`src/rtl/picobello_eoc_pkg.sv`:
```
`default_nettype none
// ============================================================================
//  Module      : picobello_eoc_pkg
//  Description : Shared definitions for the end-of-computation monitor.
//                Holds the register map offsets, the FSM state encoding,
//                the exit code reported on watchdog expiry and a helper
//                that forms the exit code for a normal end of run.
//  Revision    : 1.0 - initial release
// ============================================================================
package picobello_eoc_pkg;

    // Byte offsets of the register window (bits [1:0] are ignored on decode)
    localparam logic [31:0] c_OFF_EOC      = 32'h0000_0000;
    localparam logic [31:0] c_OFF_CL_MASK  = 32'h0000_0004;
    localparam logic [31:0] c_OFF_CL_DONE  = 32'h0000_0008;
    localparam logic [31:0] c_OFF_TO_LIMIT = 32'h0000_000C;
    localparam logic [31:0] c_OFF_CYCLE_LO = 32'h0000_0010;
    localparam logic [31:0] c_OFF_CYCLE_HI = 32'h0000_0014;

    // Exit code presented when the watchdog ends the run
    localparam logic [31:0] c_TIMEOUT_EXIT_CODE = 32'hFFFF_FFFF;

    typedef enum logic [2:0] {
        IDLE    = 3'd0,
        RUN     = 3'd1,
        WAIT    = 3'd2,
        DONE    = 3'd3,
        TIMEOUT = 3'd4
    } eoc_state_e;

    // A normal exit code always has bit 31 clear so it can never alias the
    // all-ones timeout code.
    function automatic logic [31:0] normal_exit_code(input logic [30:0] code);
        return {1'b0, code};
    endfunction

endpackage
`default_nettype wire

```
`src/rtl/picobello_eoc_regs.sv`:
```
`default_nettype none
// ============================================================================
//  Module      : picobello_eoc_regs
//  Description : Register window of the EOC monitor: request/response
//                handshake (single outstanding transaction), address decode,
//                error generation and the host-writable CL_MASK / TO_LIMIT
//                registers. Read-only values are supplied by the parent.
//  Ports       : clk, rst                 clock, async active-high reset
//                i_req_* / o_req_ready    request channel
//                o_rsp_* / i_rsp_ready    response channel
//                i_eoc, i_code            EOC register read-back
//                i_cl_done, i_count       CL_DONE and cycle counter read-back
//                o_req_fire               any request accepted this cycle
//                o_eoc_wr, o_eoc_code     accepted EOC write with bit0 set
//                o_cl_mask, o_to_limit    register contents
//  Revision    : 1.0 - initial release
// ============================================================================
module picobello_eoc_regs
    import picobello_eoc_pkg::*;
#(
    parameter int unsigned NUM_CLUSTERS = 16,
    parameter int unsigned ADDR_WIDTH   = 5,
    parameter int unsigned CNT_WIDTH    = 48
) (
    input  logic                    clk,
    input  logic                    rst,
    input  logic                    i_req_valid,
    output logic                    o_req_ready,
    input  logic [ADDR_WIDTH-1:0]   i_req_addr,
    input  logic                    i_req_write,
    input  logic [31:0]             i_req_wdata,
    input  logic [3:0]              i_req_wstrb,
    output logic                    o_rsp_valid,
    input  logic                    i_rsp_ready,
    output logic [31:0]             o_rsp_rdata,
    output logic                    o_rsp_error,
    input  logic                    i_eoc,
    input  logic [30:0]             i_code,
    input  logic [NUM_CLUSTERS-1:0] i_cl_done,
    input  logic [CNT_WIDTH-1:0]    i_count,
    output logic                    o_req_fire,
    output logic                    o_eoc_wr,
    output logic [30:0]             o_eoc_code,
    output logic [NUM_CLUSTERS-1:0] o_cl_mask,
    output logic [CNT_WIDTH-1:0]    o_to_limit
);

    logic                    r_rsp_valid;
    logic [31:0]             r_rsp_rdata;
    logic                    r_rsp_error;
    logic [NUM_CLUSTERS-1:0] r_cl_mask;
    logic [31:0]             r_to_limit;

    logic        w_fire;
    logic [31:0] w_addr;
    logic [31:0] w_rdata;
    logic        w_error;
    logic        w_wr_eoc;
    logic        w_wr_mask;
    logic        w_wr_limit;

    // A new request may enter whenever the response slot is empty or is
    // being drained in the same cycle.
    assign o_req_ready = !r_rsp_valid || i_rsp_ready;
    assign w_fire      = i_req_valid && o_req_ready;
    assign w_addr      = 32'(i_req_addr) & 32'hFFFF_FFFC;

    always_comb begin
        w_rdata    = '0;
        w_error    = 1'b0;
        w_wr_eoc   = 1'b0;
        w_wr_mask  = 1'b0;
        w_wr_limit = 1'b0;
        if (i_req_write) begin
            // Partial writes are rejected outright, without side effects
            if (i_req_wstrb != 4'hF) begin
                w_error = 1'b1;
            end else begin
                case (w_addr)
                    c_OFF_EOC:      w_wr_eoc   = 1'b1;
                    c_OFF_CL_MASK:  w_wr_mask  = 1'b1;
                    c_OFF_TO_LIMIT: w_wr_limit = 1'b1;
                    default:        w_error    = 1'b1; // read-only or unmapped
                endcase
            end
        end else begin
            case (w_addr)
                c_OFF_EOC:      w_rdata = {i_code, i_eoc};
                c_OFF_CL_MASK:  w_rdata = 32'(r_cl_mask);
                c_OFF_CL_DONE:  w_rdata = 32'(i_cl_done);
                c_OFF_TO_LIMIT: w_rdata = r_to_limit;
                c_OFF_CYCLE_LO: w_rdata = 32'(i_count);
                c_OFF_CYCLE_HI: w_rdata = 32'(i_count >> 32);
                default:        w_error = 1'b1;
            endcase
        end
    end

    // Response slot: loaded on acceptance, held until the consumer takes it
    always_ff @(posedge clk or posedge rst) begin
        if (rst) begin
            r_rsp_valid <= 1'b0;
            r_rsp_rdata <= '0;
            r_rsp_error <= 1'b0;
        end else if (w_fire) begin
            r_rsp_valid <= 1'b1;
            r_rsp_rdata <= w_rdata;
            r_rsp_error <= w_error;
        end else if (i_rsp_ready) begin
            r_rsp_valid <= 1'b0;
        end
    end

    always_ff @(posedge clk or posedge rst) begin
        if (rst) begin
            r_cl_mask  <= '0;
            r_to_limit <= '0;
        end else if (w_fire) begin
            if (w_wr_mask) begin
                r_cl_mask <= i_req_wdata[NUM_CLUSTERS-1:0];
            end
            if (w_wr_limit) begin
                r_to_limit <= i_req_wdata;
            end
        end
    end

    assign o_rsp_valid = r_rsp_valid;
    assign o_rsp_rdata = r_rsp_rdata;
    assign o_rsp_error = r_rsp_error;
    assign o_req_fire  = w_fire;
    assign o_eoc_wr    = w_fire && w_wr_eoc && i_req_wdata[0];
    assign o_eoc_code  = i_req_wdata[31:1];
    assign o_cl_mask   = r_cl_mask;
    assign o_to_limit  = CNT_WIDTH'(r_to_limit);

endmodule
`default_nettype wire

```
`src/rtl/picobello_eoc_monitor.sv`:
```
`default_nettype none
// ============================================================================
//  Module      : picobello_eoc_monitor
//  Description : End-of-computation monitor. Latches the host exit code,
//                optionally waits for selected clusters to report done and
//                guards the run with a cycle watchdog. eoc_o / exit_code_o
//                form a registered, stable pair for the polling harness.
//  Ports       : clk_i, rst_i              clock, async active-high reset
//                req_* / rsp_*             register bus (see picobello_eoc_regs)
//                cluster_done_i            level done flag per cluster
//                eoc_o, exit_code_o        run finished and its exit code
//                timeout_o                 watchdog fired (sticky)
//  Revision    : 1.0 - initial release
// ============================================================================
module picobello_eoc_monitor
    import picobello_eoc_pkg::*;
#(
    parameter int unsigned NUM_CLUSTERS = 16,
    parameter int unsigned ADDR_WIDTH   = 5,
    parameter int unsigned CNT_WIDTH    = 48
) (
    input  logic                    clk_i,
    input  logic                    rst_i,
    input  logic                    req_valid_i,
    output logic                    req_ready_o,
    input  logic [ADDR_WIDTH-1:0]   req_addr_i,
    input  logic                    req_write_i,
    input  logic [31:0]             req_wdata_i,
    input  logic [3:0]              req_wstrb_i,
    output logic                    rsp_valid_o,
    input  logic                    rsp_ready_i,
    output logic [31:0]             rsp_rdata_o,
    output logic                    rsp_error_o,
    input  logic [NUM_CLUSTERS-1:0] cluster_done_i,
    output logic                    eoc_o,
    output logic [31:0]             exit_code_o,
    output logic                    timeout_o
);

    eoc_state_e              r_state;
    eoc_state_e              w_state_next;
    logic [CNT_WIDTH-1:0]    r_count;
    logic [NUM_CLUSTERS-1:0] r_cl_done;
    logic [30:0]             r_code;
    logic                    r_eoc;
    logic [31:0]             r_exit_code;
    logic                    r_timeout;

    logic                    w_req_fire;
    logic                    w_eoc_wr;
    logic [30:0]             w_eoc_code;
    logic [NUM_CLUSTERS-1:0] w_cl_mask;
    logic [CNT_WIDTH-1:0]    w_to_limit;
    logic                    w_active;
    logic                    w_timeout_hit;
    logic                    w_mask_met;
    logic                    w_enter_run;

    picobello_eoc_regs #(
        .NUM_CLUSTERS (NUM_CLUSTERS),
        .ADDR_WIDTH   (ADDR_WIDTH),
        .CNT_WIDTH    (CNT_WIDTH)
    ) u_regs (
        .clk         (clk_i),
        .rst         (rst_i),
        .i_req_valid (req_valid_i),
        .o_req_ready (req_ready_o),
        .i_req_addr  (req_addr_i),
        .i_req_write (req_write_i),
        .i_req_wdata (req_wdata_i),
        .i_req_wstrb (req_wstrb_i),
        .o_rsp_valid (rsp_valid_o),
        .i_rsp_ready (rsp_ready_i),
        .o_rsp_rdata (rsp_rdata_o),
        .o_rsp_error (rsp_error_o),
        .i_eoc       (r_eoc),
        .i_code      (r_code),
        .i_cl_done   (r_cl_done),
        .i_count     (r_count),
        .o_req_fire  (w_req_fire),
        .o_eoc_wr    (w_eoc_wr),
        .o_eoc_code  (w_eoc_code),
        .o_cl_mask   (w_cl_mask),
        .o_to_limit  (w_to_limit)
    );

    assign w_active      = (r_state == RUN) || (r_state == WAIT);
    // A zero limit disables the watchdog
    assign w_timeout_hit = w_active && (w_to_limit != '0) && (r_count == w_to_limit);
    // Evaluated against the live mask so a mask change while waiting takes
    // effect immediately.
    assign w_mask_met    = ((r_cl_done & w_cl_mask) == w_cl_mask);
    assign w_enter_run   = (r_state == IDLE) && w_req_fire;

    always_ff @(posedge clk_i or posedge rst_i) begin
        if (rst_i) begin
            r_state <= IDLE;
        end else begin
            r_state <= w_state_next;
        end
    end

    always_comb begin
        w_state_next = r_state;
        case (r_state)
            IDLE: begin
                if (w_req_fire) begin
                    w_state_next = RUN;
                end
            end
            RUN: begin
                // The watchdog wins over an EOC write in the same cycle
                if (w_timeout_hit) begin
                    w_state_next = TIMEOUT;
                end else if (w_eoc_wr) begin
                    w_state_next = (w_cl_mask != '0) ? WAIT : DONE;
                end
            end
            WAIT: begin
                if (w_timeout_hit) begin
                    w_state_next = TIMEOUT;
                end else if (w_mask_met) begin
                    w_state_next = DONE;
                end
            end
            default: begin
                w_state_next = r_state; // DONE / TIMEOUT are terminal
            end
        endcase
    end

    // Cycle counter: zero while idle, saturating while running, frozen once
    // the run ends or the limit is reached.
    always_ff @(posedge clk_i or posedge rst_i) begin
        if (rst_i) begin
            r_count <= '0;
        end else if (r_state == IDLE) begin
            r_count <= '0;
        end else if (w_active && !w_timeout_hit && (r_count != '1)) begin
            r_count <= r_count + CNT_WIDTH'(1);
        end
    end

    // Sticky per-cluster done flags, restarted when a run begins
    always_ff @(posedge clk_i or posedge rst_i) begin
        if (rst_i) begin
            r_cl_done <= '0;
        end else if (w_enter_run) begin
            r_cl_done <= '0;
        end else begin
            r_cl_done <= r_cl_done | (cluster_done_i & w_cl_mask);
        end
    end

    // The code is captured only by the write that actually ends the RUN
    // phase; later EOC writes are acknowledged but leave it untouched.
    always_ff @(posedge clk_i or posedge rst_i) begin
        if (rst_i) begin
            r_code <= '0;
        end else if ((r_state == RUN) && w_eoc_wr && !w_timeout_hit) begin
            r_code <= w_eoc_code;
        end
    end

    // Outputs are loaded from the terminal state, so they switch together
    // and never change again until reset.
    always_ff @(posedge clk_i or posedge rst_i) begin
        if (rst_i) begin
            r_eoc       <= 1'b0;
            r_exit_code <= '0;
            r_timeout   <= 1'b0;
        end else if (r_state == DONE) begin
            r_eoc       <= 1'b1;
            r_exit_code <= normal_exit_code(r_code);
        end else if (r_state == TIMEOUT) begin
            r_eoc       <= 1'b1;
            r_exit_code <= c_TIMEOUT_EXIT_CODE;
            r_timeout   <= 1'b1;
        end
    end

    assign eoc_o       = r_eoc;
    assign exit_code_o = r_exit_code;
    assign timeout_o   = r_timeout;

endmodule
`default_nettype wire
```
`config.mk`:
```
export PLATFORM = ihp-sg13g2
export DESIGN_NAME = picobello_eoc_monitor
export DESIGN_NICKNAME = d
export VERILOG_FILES = /design/src/rtl/picobello_eoc_pkg.sv /design/src/rtl/picobello_eoc_regs.sv /design/src/rtl/picobello_eoc_monitor.sv
export SDC_FILE = /design/constraint.sdc
export NUM_CORES = 1
export LEC_CHECK = 0
export BUFFER_PORTS_ARGS = -buffer_cell sg13g2_buf_4
export CORE_MARGIN = 20
export CORE_UTILIZATION = 35
export CTS_BUF_LIST = sg13g2_buf_16
export CTS_CLUSTER_SIZE = 5
export DETAILED_ROUTE_END_ITERATION = 7
export PLACE_DENSITY = 0.53
export SLEW_MARGIN = 15
export SYNTH_ARGS = -nofsm -noshare
export SYNTH_HDL_FRONTEND = slang
export SYNTH_SLANG_ARGS = --single-unit
```
`constraint.sdc`:
```
create_clock -name clk_i -period 8.15 [get_ports clk_i]
set_input_delay 0.815 -clock clk_i [delete_from_list [all_inputs] [get_ports clk_i]]
set_output_delay 0.815 -clock clk_i [all_outputs]
set_load 0.005 [all_outputs]
```
`ihp-sg13g2_excerpts/config.mk`:
```
# Some lines of ihp-sg13g2/config.mk
# A value set with ?= is a default, which the design's own settings replace.
export DONT_USE_CELLS += \
sg13g2_lgcp_1 \
sg13g2_sighold \
sg13g2_slgcp_1 \
sg13g2_dfrbp_2
export CORE_MARGIN ?= 17.5
export PLACE_DENSITY ?= 0.65
export MIN_ROUTING_LAYER    ?= Metal2
export MAX_ROUTING_LAYER    ?= Metal5
```
`ihp-sg13g2_excerpts/tech.lef`:
```
# Some lines of ihp-sg13g2/lef/sg13g2_tech.lef
LAYER Metal1
  TYPE ROUTING ;
  DIRECTION HORIZONTAL ;
  PITCH 0.42 ;
  WIDTH 0.16 ;
END Metal1
LAYER Metal2
  TYPE ROUTING ;
  DIRECTION VERTICAL ;
  PITCH 0.48 ;
  WIDTH 0.20 ;
END Metal2
LAYER Metal3
  TYPE ROUTING ;
  DIRECTION HORIZONTAL ;
  PITCH 0.42 ;
  WIDTH 0.20 ;
END Metal3
LAYER Metal4
  TYPE ROUTING ;
  DIRECTION VERTICAL ;
  PITCH 0.48 ;
  WIDTH 0.20 ;
END Metal4
LAYER Metal5
  TYPE ROUTING ;
  DIRECTION HORIZONTAL ;
  PITCH 0.42 ;
  WIDTH 0.20 ;
END Metal5
# Some lines of ihp-sg13g2/lef/sg13g2_stdcell.lef
SITE CoreSite
  CLASS CORE ;
  SIZE 0.48 BY 3.78 ;
END CoreSite
```
`ihp-sg13g2_excerpts/setRC.tcl`:
```
# Some lines of ihp-sg13g2/setRC.tcl
# kohm/um and pF/um, for estimates until the routed wires are extracted.
set_layer_rc -layer Metal2 -resistance 2.53519E-03 -capacitance 1.69121E-04
set_layer_rc -layer Metal3 -resistance 1.54329E-03 -capacitance 1.82832E-04
set_layer_rc -layer Metal4 -resistance 6.31424E-04 -capacitance 1.66454E-04
set_layer_rc -layer Metal5 -resistance 6.84051E-04 -capacitance 8.57431E-05
set_wire_rc -signal -resistance 2.07259E-03 -capacitance 1.73072E-04
set_wire_rc -clock -resistance 2.48603E-03 -capacitance 1.44812E-04
```
`ihp-sg13g2_excerpts/cells.lib`:
```
/* Parts of the Liberty data used for synthesis and timing (excerpt, values as in the source).
   Cells: for some kinds of gate, the type with the most instances after synthesis of run 1. It also
   covers part of the worst setup path after synthesis of run 1. Delay tables are given for some
   arcs of that path. Where several tables fit an arc's edges, the slowest sets its delay; tables
   that set no delay on this path are left out. The other tables are samples, cut to their first
   index points. Everything else is left out. */
/* ihp-sg13g2/lib/sg13g2_stdcell_typ_1p20V_25C.lib */
library (sg13g2_stdcell_typ_1p20V_25C) {
  delay_model : table_lookup;
  capacitive_load_unit (1,pf);
  leakage_power_unit : "1pW";
  time_unit : "1ns";
  voltage_unit : "1V";
  nom_temperature : 25;
  nom_voltage : 1.2;
  operating_conditions (sg13g2_stdcell_typ_1p20V_25C) {
    process : 1;
    temperature : 25;
    voltage : 1.2;
  }
  power_lut_template (POWER_7x7ds1) {
    variable_1 : input_transition_time;
    variable_2 : total_output_net_capacitance;
  }
  lu_table_template (TIMING_DELAY_7x7ds1) {
    variable_1 : input_net_transition;
    variable_2 : total_output_net_capacitance;
  }
  power_lut_template (passive_POWER_7x1ds1) {
    variable_1 : input_transition_time;
  }
  cell (sg13g2_a21oi_1) {
    area : 9.072;
    cell_leakage_power : 114.477;
    pin (Y) {
      direction : "output";
      function : "!((A1*A2)+B1)";
    }
    pin (A1) {
      direction : "input";
      capacitance : 0.00301392;
      rise_capacitance : 0.00298592;
      fall_capacitance : 0.00304192;
    }
    pin (A2) {
      direction : "input";
      capacitance : 0.00304949;
      rise_capacitance : 0.00309582;
      fall_capacitance : 0.00300316;
    }
    pin (B1) {
      direction : "input";
      capacitance : 0.00287829;
      rise_capacitance : 0.0029488;
      fall_capacitance : 0.00280779;
    }
  }
  cell (sg13g2_dfrbpq_1) {
    area : 48.9888;
    cell_leakage_power : 510.516;
    pin (Q) {
      direction : "output";
      function : "IQ";
    }
    pin (CLK) {
      direction : "input";
      capacitance : 0.00276968;
      rise_capacitance : 0.00296935;
      fall_capacitance : 0.00253673;
      internal_power () {
        rise_power (passive_POWER_7x1ds1) {
          index_1 ("0.0186, 0.0966, 0.174");
          values ( \
            "0.0110468, 0.0106605, 0.0106869" \
          );
        }
      }
    }
    pin (D) {
      direction : "input";
      capacitance : 0.00141962;
      rise_capacitance : 0.00140953;
      fall_capacitance : 0.00142972;
    }
    pin (RESET_B) {
      direction : "input";
      capacitance : 0.00508666;
      rise_capacitance : 0.00509659;
      fall_capacitance : 0.00507838;
    }
    ff (IQ,IQN) {
      clear : "RESET_B'";
      clocked_on : "CLK";
      next_state : "D";
    }
  }
  cell (sg13g2_mux2_1) {
    area : 18.144;
    cell_leakage_power : 246.339;
    pin (X) {
      direction : "output";
      function : "(!S*A0)+(S*A1)";
      timing () {
        related_pin : "S";
        timing_sense : negative_unate;
        timing_type : combinational;
        when : "(A0 * !A1)";
        cell_fall (TIMING_DELAY_7x7ds1) {
          index_1 ("0.0186, 0.0966, 0.174, 0.3294, 0.6408, 1.263, 2.5074");
          index_2 ("0.001, 0.0234, 0.039, 0.0648, 0.108, 0.18, 0.3");
          values ( \
            "0.138607, 0.204684, 0.240811, 0.299048, 0.395457, 0.555442, 0.821987", \
            "0.171992, 0.237997, 0.274246, 0.332492, 0.428918, 0.58914, 0.855724", \
            "0.193266, 0.259153, 0.295551, 0.353757, 0.450214, 0.610351, 0.876965", \
            "0.223782, 0.289763, 0.326061, 0.384371, 0.480781, 0.640974, 0.90745", \
            "0.268417, 0.334422, 0.370815, 0.429111, 0.525507, 0.685743, 0.952196", \
            "0.330238, 0.396961, 0.433315, 0.491585, 0.588106, 0.748273, 1.01484", \
            "0.412935, 0.481315, 0.517845, 0.576458, 0.672935, 0.833431, 1.0999" \
          );
        }
      }
      internal_power () {
        related_pin : "S";
        rise_power (POWER_7x7ds1) {
          index_1 ("0.0186, 0.0966, 0.174");
          index_2 ("0.001, 0.0234, 0.039");
          values ( \
            "0.00907677, 0.00945737, 0.00948487", \
            "0.00898543, 0.00934673, 0.00940513", \
            "0.00895423, 0.00924473, 0.00930633" \
          );
        }
      }
    }
    pin (A0) {
      direction : "input";
      capacitance : 0.00278055;
      rise_capacitance : 0.00282301;
      fall_capacitance : 0.00273808;
    }
    pin (A1) {
      direction : "input";
      capacitance : 0.00288461;
      rise_capacitance : 0.0029269;
      fall_capacitance : 0.00284232;
    }
    pin (S) {
      direction : "input";
      capacitance : 0.00505031;
      rise_capacitance : 0.00509659;
      fall_capacitance : 0.00500403;
    }
  }
  cell (sg13g2_nand4_1) {
    area : 10.8864;
    pin (Y) {
      direction : "output";
      function : "!(A*B*C*D)";
      timing () {
        related_pin : "D";
        timing_sense : negative_unate;
        timing_type : combinational;
        cell_fall (TIMING_DELAY_7x7ds1) {
          index_1 ("0.0186, 0.0966, 0.174, 0.3294, 0.6408, 1.263, 2.5074");
          index_2 ("0.001, 0.0234, 0.039, 0.0648, 0.108, 0.18, 0.3");
          values ( \
            "0.0829563, 0.26089, 0.383439, 0.585524, 0.924268, 1.4886, 2.429", \
            "0.108794, 0.289985, 0.412895, 0.615797, 0.954387, 1.51909, 2.45905", \
            "0.1265, 0.313436, 0.436884, 0.639755, 0.978807, 1.54337, 2.48389", \
            "0.15249, 0.354015, 0.480567, 0.684932, 1.02435, 1.58912, 2.53059", \
            "0.187634, 0.422377, 0.557601, 0.77073, 1.11463, 1.68012, 2.62139", \
            "0.228723, 0.531543, 0.685669, 0.918641, 1.28188, 1.86062, 2.80524", \
            "0.284925, 0.693449, 0.885356, 1.15815, 1.56272, 2.18255, 3.1595" \
          );
        }
      }
    }
    pin (A) {
      direction : "input";
      capacitance : 0.00287103;
      rise_capacitance : 0.00290247;
      fall_capacitance : 0.00283958;
    }
    pin (B) {
      direction : "input";
      capacitance : 0.00301034;
      rise_capacitance : 0.00310698;
      fall_capacitance : 0.00291369;
    }
    pin (C) {
      direction : "input";
      capacitance : 0.00302907;
      rise_capacitance : 0.00313842;
      fall_capacitance : 0.00291972;
    }
    pin (D) {
      direction : "input";
      capacitance : 0.00299934;
      rise_capacitance : 0.00312127;
      fall_capacitance : 0.00287742;
    }
  }
  cell (sg13g2_nor4_1) {
    area : 10.8864;
    pin (Y) {
      direction : "output";
      function : "!(A+B+C+D)";
      timing () {
        related_pin : "D";
        timing_sense : negative_unate;
        timing_type : combinational;
        cell_rise (TIMING_DELAY_7x7ds1) {
          index_1 ("0.0186, 0.0966, 0.174, 0.3294, 0.6408, 1.263, 2.5074");
          index_2 ("0.001, 0.0234, 0.039, 0.0648, 0.108, 0.18, 0.3");
          values ( \
            "0.0712824, 0.340684, 0.524092, 0.827121, 1.33399, 2.17858, 3.58569", \
            "0.0957404, 0.36616, 0.550425, 0.854404, 1.36177, 2.2068, 3.61504", \
            "0.114737, 0.393262, 0.577371, 0.881373, 1.38924, 2.23396, 3.64324", \
            "0.142229, 0.450934, 0.636209, 0.939482, 1.44672, 2.29249, 3.70033", \
            "0.181979, 0.553765, 0.752806, 1.06226, 1.56895, 2.41377, 3.82111", \
            "0.239627, 0.705366, 0.941185, 1.28362, 1.81035, 2.65385, 4.05714", \
            "0.326447, 0.919395, 1.21411, 1.62979, 2.23262, 3.13332, 4.55137" \
          );
        }
      }
    }
    pin (A) {
      direction : "input";
      capacitance : 0.00298675;
      rise_capacitance : 0.0029524;
      fall_capacitance : 0.00302109;
    }
    pin (B) {
      direction : "input";
      capacitance : 0.003003;
      rise_capacitance : 0.00299387;
      fall_capacitance : 0.00301212;
    }
    pin (C) {
      direction : "input";
      capacitance : 0.00297233;
      rise_capacitance : 0.00298617;
      fall_capacitance : 0.00295848;
    }
    pin (D) {
      direction : "input";
      capacitance : 0.00283259;
      rise_capacitance : 0.00292446;
      fall_capacitance : 0.00274073;
    }
  }
}
```
; Yosys cells after proc, flatten, opt, wreduce, memory -nomap -nowiden
; Cells that the tools add are included.
[totals]
out_inout_bits = 69
in_bits = 62
elab_cells = 92
regBits = 214
[op_classes]
bitwise_logic = 4
muxes = 31
n_eq_ne = 16
add_sub_neg = 1
reduce_logical = 28
[ops]
columns = op, count
row1 = $pmux 32 s6, 1
row2 = $mux 32, 3
row3 = $mux 48, 2
row4 = $add 48x1->48 const B, 1
row5 = $eq 48x32->1, 1
row6 = $ne 48x48->1 const B, 1
row7 = $reduce_bool 48->1, 1
row8 = $and 16x16->16, 2
row9 = $logic_not 32->1, 1
row10 = $mux 1, 18
row11 = $eq 16x16->1, 1
row12 = $mux 16, 1
row13 = $or 16x16->16, 1
row14 = $reduce_bool 16->1, 1
row15 = $mux 3, 5
row16 = $eq 3x2->1 const B, 4
row17 = $logic_and 1x1->1, 10
row18 = $eq 3x3->1 const B, 3
row19 = $pmux 3 s3, 1
row20 = $eq 3x1->1 const B, 2
row21 = $ne 3x3->1 const B, 2
row22 = $reduce_and 2->1, 3
row23 = $reduce_bool 2->1, 3
row24 = $reduce_or 6->1, 1
row25 = other kinds (9), 11

; Depth between registers and ports, before layout
; Gate-level depths: netlist of run 1.
[logic_depth]
word_depth = 9
ltp_mapped = 10
ltp_nobuf = 6

; Cells and area by module
; Synthesis of run 1 repeated with hierarchy kept, for this count alone.
[hier_totals]
hier_cells = 1184
hier_area_um2 = 21049.7
[modules_own_cells]
columns = module, cells_per_inst, seq_area_each_um2, area_each_um2, n_inst
row1 = picobello_eoc_monitor, 737, 6466.5, 12773.3, 1
row2 = picobello_eoc_regs, 447, 4017.1, 8276.4, 1

; Least setup slack after synthesis of run 1
; No wires, ideal clock.
[synth_path]
kind = input -> register
startpoint = in req_wstrb_i[3]
endpoint = reg u_regs.r_cl_mask[2] (netlist: u_regs.o_cl_mask[2])
t_required_ps = 8028
cell_stages = 6
path_slack_ps = 6212
arrival_time_ps = 1816
n_path_buf = 2
setup_time_ps = 122
cell_sequence = and4_1 nand4_1 nor4_1 buf_1 buf_2 mux2_1
[synth_between]
elab_chain_len = 4
[synth_rtl]
columns = element, line
row1 = start: declaration, picobello_eoc_monitor.sv:29  ; input logic [3:0] req_wstrb_i,
row2 = $ne 4x4->1, picobello_eoc_regs.sv:76  ; if (i_req_wstrb != 4'hF) begin
row3 = $mux 1, picobello_eoc_regs.sv:76
row4 = $mux 1, picobello_eoc_regs.sv:74  ; if (i_req_write) begin
row5 = $reduce_and 2->1 (no line), n/a
row6 = end signal: assignment, picobello_eoc_regs.sv:120  ; r_cl_mask <= i_req_wdata[NUM_CLUSTERS-1:0];
row7 = end: declaration, picobello_eoc_regs.sv:51  ; logic [NUM_CLUSTERS-1:0] r_cl_mask;
; Every way passes these cells.
; A chain may end at the register's enable or synchronous reset.

; Use of the excerpt's cells after synthesis of run 1
[synth_cells_by_type]
columns = lib_cell, count, area_um2
row1 = dfrbpq_1, 214, 10483.6
row2 = mux2_1, 124, 2249.9
row3 = a21oi_1, 82, 743.9
row4 = nand4_1, 36, 391.9
row5 = nor4_1, 27, 293.9
row6 = other types (30), 596, 5906.0
row7 = total, 1079, 20069.2

; Worst setup path after synthesis of run 1, arc by arc
; No wires, ideal clock.
[synth_path_start]
kind = input -> register
input_arrival_ns = 0.8150
[synth_arcs]
columns = lib_cell, arc, edges, input_slew_ns, fanout, load_pF, arc_delay_ns
row1 = and4_1, D -> X, rise -> rise, 0.0000, 2, 0.0062, 0.1523
row2 = nand4_1, D -> Y, rise -> fall, 0.0509, 3, 0.0111, 0.1747
row3 = nor4_1, D -> Y, fall -> rise, 0.1584, 1, 0.0023, 0.1269
row4 = buf_1, A -> X, rise -> rise, 0.1197, 7, 0.0332, 0.1832
row5 = buf_2, A -> X, rise -> rise, 0.1438, 10, 0.0510, 0.1862
row6 = mux2_1, S -> X, rise -> fall, 0.1135, 1, 0.0014, 0.1779
[synth_path_end]
arrival_time_ns = 1.8162
t_required_ns = 8.0281
path_slack_ns = 6.2120

==> out/qor.tcl, run 1 <==
set qor(worst_setup_path_startpoint) {rst_i}
set qor(well_tap_count) 0
set qor(critical-path-top-delay-family) {buffers and inverters}
set qor(status) {finished clean}
set qor(fp.dieW_um) 279
set qor(wire_per_inst_um) 36.8
set qor(irDropWorstVdd_v) 0.00277
set qor(detail_route.iter0.violations) 423
set qor(drt_via_density) 6.76
set qor(dpl.cell_count) 1215
set qor(cts_resized) 0
set qor(area.growth.synth_to_final_pct) 21.1
set qor(post_syn_area_per_cell_um2) 18.6
set qor(buffer_ports.inserted) 128
set qor(cellLeakagePower_uw) 2.16
set qor(clock.fmax_mhz) 381
set qor(die_h_um) 279
set qor(antenna-diode-count) 0
set qor(min_from) {exit_code_o[19]}
set qor(largest_net_degree_at_the_start_of_global_routing) 9
set qor(worst_r2r_startpoint) {r_count[7]}
set qor(cts_tree) {built}
set qor(final-hold-violation-count) 0
set qor(post_cts_clock_slew_at_the_launch_and_capture_registers_of_the_worst_setup_and_hold_paths_ps) 20
set qor(rel_slew_slack_pct) 72.0
set qor(worstPathMaxFanout) 8
set qor(gr-usage-metal2_pct) 18.5
set qor(ys.flop_type) {dfrbpq_1}
set qor(finalSetupViolCount) 0
set qor(end_kind) {asynchronous set/reset pin}
set qor(postRouteWirelength_um) 46900
set qor(start_util_pct) 35.8
set qor(final-max-slew-violation-count) 0
set qor(grtUsagemetal4_pct) 0.132
set qor(critPathMaxStageDelay_ps) 270
set qor(timing.critical_path.slowest_stage_cell) {buf_1}
set qor(clk_latency_ps) 270
set qor(dieArea_um2) 78100
set qor(max-cap-violations) 0
set qor(core_area_um2) 56000
set qor(yosysSeqAreaShare_pct) 52.2
set qor(layout.cells.most_common_list) {dfrbpq_1, buf_4, mux2_1}
set qor(category_of_the_worst_setup_path_launch_point) {input pin}
set qor(syn_nets) 1141
set qor(postCtsHoldBufs) 0
set qor(layout_min_cycle_time_ps) 2630
set qor(sinks_on_clock_net) 214
set qor(synth_area_leader_cell) {dfrbpq_1}
set qor(grt.overflow.total) 0
set qor(timing.critical_path.required_ps) 8250
set qor(antenna_violating_nets_post_route) 0
set qor(first_pass_grt_wire_length_um) 70200
set qor(critical_path.cell_chain) {buf_4 -> inv_1 -> buf_1 -> buf_1 -> buf_1 -> buf_1 -> buf_1 -> buf_1 -> buf_1}
set qor(dp.final_hpwl_um) 36800
set qor(layout.cells.most_common) {dfrbpq_1}
set qor(tritoncts.num_buffers) 52
set qor(count_of_warnings_emitted_by_yosys) 1
set qor(setup_repair_after_global_routing_missed_its_margin) {no}
set qor(hold_class) {flop to flop}
set qor(clockBufferDepth) 3
set qor(synth_area_um2) 20100
set qor(grt_use_metal3_pct) 13.5
set qor(synth_largest_type_area_fraction_pct) 52.2
set qor(critPathKind) {input pin to asynchronous set/reset pin}
set qor(syn-instance-count) 1079
set qor(power_density_nw_per_um2) 144
set qor(path_common_cell) {buf_1}
set qor(via_count) 8610
set qor(drt-pass1-iter-count) 4
set qor(finish.cell_count_without_fillers) 1273
set qor(grt_pass1_vias) 9135
set qor(crit_buf_inv) 9
set qor(postCtsSetupBuffers) 0
set qor(synth_cell_types) 35
set qor(top_cells_by_area_in_the_synthesized_netlist) {dfrbpq_1, mux2_1, a21oi_1}
set qor(drv_fanout) 0
set qor(cp_arrival_ps) 2730
set qor(timing.reg2reg.setup_slack_ps) 5580
set qor(ctsRootBufferMaster) {buf_16}
set qor(finalWeightedCongestion) 0.505
set qor(grt_most_used_layer) {Metal2}
set qor(grt_antenna_before_repair) 0
set qor(worst_pin_slew_ps) 703
set qor(finished_layout_cell_area_um2) 24300
set qor(post-route-drc-count) 0
set qor(row_count) 62
set qor(finalNetCount) 1331
set qor(ys_ff_latch) 214
set qor(floorplan.io_pins) 131
set qor(clock-skew-final_ps) 9.18
set qor(final_min_period_over_clock_period_pct) 32.2
set qor(final_layout_size_suffix_gt1_share_pct) 15.1
set qor(final.setup.tns_ps) 0
set qor(grt_util_all_layers_pct) 7.91
set qor(postPlaceCellArea_um2) 21700
set qor(htreeDepth) 3
cells in the mapped netlist (all sizes together), types with 19 or more instances:
cell    instances
or3            24
mux2          124
a22oi          45
nor2           75
inv            52
o21ai          68
a21oi          82
dfrbpq        214
nor3           21
nand2b         27
nand4          36
nand2          46
xor2           32
buf           104
nor4           30
nand3          19
kinds of logic after synthesis:
kind of cell | Yosys count | synth area share (%)
buf+inv | 156 | 6.57
xor+xnor | 37 | 2.68
flops | 214 | 52.2
compound gates | 201 | 9.63
simple gates | 339 | 16.2
mux | 132 | 12.7
per-layer routing:
| metal | vias up | wire [um] | share of wire, % |
|---|---|---|---|
| Metal3 | 163 | 22400 | 48 |
| Metal1 | 4378 | - | - |
| Metal5 | - | 0 | 0 |
| Metal2 | 4069 | 23200 | 49 |
| Metal4 | 0 | 1320 | 2.8 |
cell type report:
type / count / area (um^2)
repair buffers: 240 / 2670
inverters: 52 / 283
flip-flops and latches: 214 / 10500
clock buffers: 57 / 2590
fillers: 3275 / 31700
multi-input cells: 709 / 8270
clock inverters: 1 / 5.44
final timing paths:
check                                       end  depth (start not counted)
worst max-delay path            exit_code_o[17]                          9
worst max register to register        r_code[7]                          8
worst min-delay path            exit_code_o[19]                          2
worst min register to register  exit_code_o[19]                          2
max in group clk_i                    r_code[7]                          8
min in group asynchronous            r_count[3]                          2
sequential cells by signal, summed over array words and instances (netlist names):
name                flops
r_state                 3
u_regs.o_rsp_error      1
timeout_o               1
u_regs.o_cl_mask       16
r_count                48
r_code                 31
u_regs.o_rsp_valid      1
u_regs.r_to_limit      32
eoc_o                   1
exit_code_o            32
u_regs.o_rsp_rdata     32
r_cl_done              16
per-stage QoR:
step	total power (uW)	hold slack [ps]	setup WS, ps	utilization (%)
floorplan	1940	268	3500	-
global placement	2110	275	5230	38.7
detailed placement	2110	281	5220	38.7
CTS	3520	289	5520	43.4
global route	3620	299	5400	43.4
finish	3510	284	5520	43.4
worst min-delay path: cells and delay by family (launching register included):
kind / cells / cell delay, ps
DFF: 1 / 170
buffers and inverters: 1 / 30
AOI/OAI and AO/OA: 1 / 50
power by group:
group,switching [uW],internal [uW],total (uW)
logic,184,206,390
registers,85.1,1620,1710
clock network,393,1010,1410
Power figures use the tool's default switching activity.
==> inputs of run 2 (changes only) <==
ABC_AREA = 1   (was not set)
PLACE_DENSITY = 0.55   (was 0.53)
clock period = 2.1 ns   (was 8.15 ns; I/O delays follow)
==> out/qor.tcl, run 2 <==
set qor(row_count) 61 ;# was 62
set qor(max-cap-violations) 0 ;# unchanged
set qor(worstPathMaxFanout) 8 ;# unchanged
set qor(antenna_violating_nets_post_route) 0 ;# unchanged
set qor(synth_area_leader_cell) {dfrbpq_1} ;# unchanged
set qor(total_power_uw) 14200 ;# was 3510 uW
set qor(hold_class) {input pin to flop} ;# was flop to flop
set qor(final-hold-violation-count) 0 ;# unchanged
set qor(rel_slew_slack_pct) 81.0 ;# was 72.0%
set qor(postRouteWirelength_um) 46300 ;# was 46900 um
set qor(buffer_ports.inserted) 128 ;# unchanged
set qor(clockBufferDepth) 3 ;# unchanged
set qor(drv_fanout) 0 ;# unchanged
set qor(layout.cells.most_common) {nand2_1} ;# was dfrbpq_1
set qor(final_layout_size_suffix_gt1_share_pct) 18.1 ;# was 15.1%
set qor(antenna-diode-count) 0 ;# unchanged
set qor(metal2Wirelength_um) 23400 ;# was 23200 um
set qor(ys.flop_type) {dfrbpq_1} ;# unchanged
set qor(postCtsHoldBufs) 0 ;# unchanged
set qor(dominant_cell_by_count_in_the_synthesized_netlist) {nand2_1} ;# was dfrbpq_1
set qor(synth_cell_types) 35 ;# unchanged
set qor(dieArea_um2) 75200 ;# was 78100 um^2
set qor(timing.critical_path.required_ps) 2230 ;# was 8250 ps
set qor(synth_compound_area_share_pct) 13.1 ;# was 9.63%
set qor(cts_tree) {built} ;# unchanged
set qor(core_area_um2) 53900 ;# was 56000 um^2
set qor(max_reg_flops) 48 ;# unchanged
set qor(detail_route.iter0.violations) 474 ;# was 423
set qor(post_cts_clock_slew_at_the_launch_and_capture_registers_of_the_worst_setup_and_hold_paths_ps) 20 ;# about the same
set qor(top_register) {r_count} ;# unchanged
set qor(critical_path.reg2reg.endpoint) {r_code[25]} ;# was r_code[7]
set qor(floorplan.io_pins) 131 ;# unchanged
set qor(layout_min_cycle_time_ps) 1910
set qor(yosysSeqAreaShare_pct) 54.6 ;# was 52.2%
set qor(worst_setup_path_startpoint) {u_regs.r_to_limit[5]} ;# was rst_i
set qor(final-max-slew-violation-count) 0 ;# unchanged
set qor(grt_util_all_layers_pct) 7.98 ;# was 7.91%
set qor(category_of_the_worst_setup_path_launch_point) {flop} ;# was input pin
set qor(count_of_warnings_emitted_by_yosys) 1 ;# unchanged
set qor(drt-pass1-iter-count) 5 ;# was 4
set qor(cellLeakagePower_uw) 2.01 ;# was 2.16 uW
set qor(first_pass_grt_wire_length_um) 69700 ;# was 70200 um
set qor(worstRegToRegCells) 11 ;# was 8
set qor(grt.overflow.total) 0 ;# unchanged
set qor(layout.filler_cells) 3260 ;# was 3275
set qor(end_kind) {flop} ;# was asynchronous set/reset pin
set qor(tritoncts.num_buffers) 52 ;# unchanged
set qor(start_util_pct) 35.6 ;# was 35.8%
set qor(grt_pass1_vias) 9574 ;# was 9135
set qor(syn-instance-count) 1239 ;# was 1079
set qor(via_count) 9192 ;# was 8610
set qor(dominant_combinational_cell_family_by_area_after_synthesis) {simple AND/OR/NAND/NOR gates} ;# unchanged
set qor(layout.cells.most_common_list) {nand2_1, dfrbpq_1, inv_1} ;# was dfrbpq_1, buf_4, mux2_1
set qor(wire_per_inst_um) 30.4 ;# was 36.8 um
set qor(whs_ps) 130 ;# was 284 ps
set qor(wl_metal4_um) 902 ;# was 1320 um
set qor(power_density_nw_per_um2) 582 ;# was 144 nW/um^2
set qor(drt_via_density) 6.04 ;# was 6.76
set qor(status) {finished clean} ;# unchanged
set qor(post_syn_area_per_cell_um2) 15.5 ;# was 18.6 um^2
set qor(synth_largest_type_area_fraction_pct) 54.6 ;# was 52.2%
set qor(ys_ff_latch) 214 ;# unchanged
set qor(metal3RoutedLength_um) 21900 ;# was 22400 um
set qor(final_min_period_over_clock_period_pct) 91.1
set qor(dp.final_hpwl_um) 37300 ;# was 36800 um
set qor(ctsRootBufferMaster) {buf_16} ;# unchanged
set qor(finalSetupViolCount) 0 ;# unchanged
set qor(htreeDepth) 3 ;# unchanged
set qor(critPathKind) {flop to flop} ;# was input pin to asynchronous set/reset pin
set qor(die_h_um) 274 ;# was 279 um
set qor(worst_pin_slew_ps) 475 ;# was 703 ps
set qor(well_tap_count) 0 ;# unchanged
set qor(synth_area_um2) 19200 ;# was 20100 um^2
set qor(clock.fmax_mhz) 523
set qor(finalNetCount) 1579 ;# was 1331
set qor(synthXorXnorAreaFrac_pct) 1.74 ;# was 2.68%
set qor(min_from) {req_write_i} ;# was exit_code_o[19]
set qor(irDropWorstVdd_v) 0.0501 ;# was 0.00277 V
set qor(sinks_on_clock_net) 214 ;# unchanged
set qor(synth.mux.area_fraction_pct) 0 ;# was 12.7%
set qor(cp_arrival_ps) 2040 ;# was 2730 ps
set qor(grt_antenna_before_repair) 0 ;# unchanged
set qor(clk_latency_ps) 270 ;# about the same
set qor(synth-simple-area-share_pct) 21.8 ;# was 16.2%
set qor(clock-skew-final_ps) 5.88 ;# was 9.18 ps
set qor(largest_net_degree_at_the_start_of_global_routing) 9 ;# unchanged
set qor(finalCoreUtilization_pct) 45.2 ;# was 43.4%
set qor(fp.dieW_um) 274 ;# was 279 um
set qor(post-route-drc-count) 0 ;# unchanged
set qor(timing.reg2reg.setup_slack_ps) 190 ;# was 5580 ps
set qor(syn_nets) 1301 ;# was 1141
set qor(yosys-top-cells-count) {nand2_1, dfrbpq_1, inv_1, o21ai_1, a22oi_1} ;# was dfrbpq_1, mux2_1, a21oi_1, nor2_1, o21ai_1
set qor(top_cells_by_area_in_the_synthesized_netlist) {dfrbpq_1, nand2_1, o21ai_1} ;# was dfrbpq_1, mux2_1, a21oi_1
set qor(final.setup.tns_ps) 0 ;# unchanged
set qor(worstHoldEndpoint) {u_regs.o_rsp_error} ;# was exit_code_o[19]
set qor(worst_r2r_startpoint) {u_regs.r_to_limit[5]} ;# was r_count[7]
set qor(setup_repair_after_global_routing_missed_its_margin) {no} ;# unchanged
set qor(worst_hold_path.num_cells) 3 ;# was 2
set qor(finalWeightedCongestion) 0.520 ;# was 0.505
set qor(area.growth.synth_to_final_pct) 26.7 ;# was 21.1%
[run 2: changes by cell type in the layout (fill, tap and decap cells not counted), moves of 21 or more]
cell,previous run,this run
nand4_1,36,12
nand2_1,44,221
mux2_1,124,0
nor2_2,0,21
a21oi_1,82,33
or3_1,24,0
inv_1,53,191
o21ai_1,68,121
nand3_1,19,52
buf_1,112,144
a22oi_1,45,85
[run 2: how the worst max path moves through the flow]
| stage | endpoint | slack, ps | cells after the start |
|---|---|---|---|
| global placement | r_count[9] | 160 | 13 |
| CTS | r_count[9] | 120 | 13 |
| detailed placement | r_count[9] | 140 | 13 |
| finish | r_code[25] | 190 | 11 |
| global route | r_count[9] | 20 | 14 |
| floorplan | r_count[10] | 440 | 13 |
[run 2: routing by layer]
layer | track usage, % | share of wire, % | up-vias
Metal5 | 0 | 0.11 | -
Metal4 | 0.0397 | 1.9 | 4
Metal3 | 13.7 | 47 | 152
Metal2 | 18.6 | 51 | 4226
Metal1 | - | - | 4810
[run 2: layout make-up]
| cell class | instances | area (um^2) | share of cell area [%] |
|---|---|---|---|
| Sequential cell | 214 | 10500 | 43.1 |
| Clock inverter | 1 | 5.44 | 0.0224 |
| Multi-Input combinational cell | 765 | 7060 | 29.0 |
| Clock buffer | 57 | 2590 | 10.6 |
| Timing Repair Buffer | 289 | 3140 | 12.9 |
| Inverter | 195 | 1080 | 4.43 |
[run 2: what timing repair did]
| item | in CTS | in global routing |
|---|---|---|
| setup buffers | 0 | 5 |
| resized for setup | 0 | 1 |
| endpoints found under the setup margin | 0 | 43 |
[run 2: cells by family (layout without fill, tap and decap cells)]
family                    after synthesis  after routing
and+or+nand+nor                       489            489
AOI/OAI and AO/OA                     253            253
DFF                                   214            214
xor gates and xnor gates               23             23
buffers and inverters                 260            542
[run 2: critical path, stage by stage, from the launching register on]
cell	delay [ps]
dfrbpq_1	230
xor2_1	210
nor4_2	230
nand2_1	130
nor2_1	80
nand3_1	190
and2_1	130
nand2_1	120
buf_2	160
buf_1	170
nand2_1	80
o21ai_1	50
[run 2: stage by stage]
step	instances	area (um^2)	setup slack (ps)
2_1_floorplan	1239	19200	437
3_3_place_gp	1458	21700	156
3_5_place_dp	1458	21700	142
4_1_cts	1516	24300	123
5_1_grt	1521	24300	24.2
6_report	1521	24300	187
[run 2: power breakdown]
group | total, uW | switching, uW | internal [uW]
Combinational | 2020 | 1080 | 937
Clock | 5450 | 1520 | 3930
Sequential | 6690 | 295 | 6400
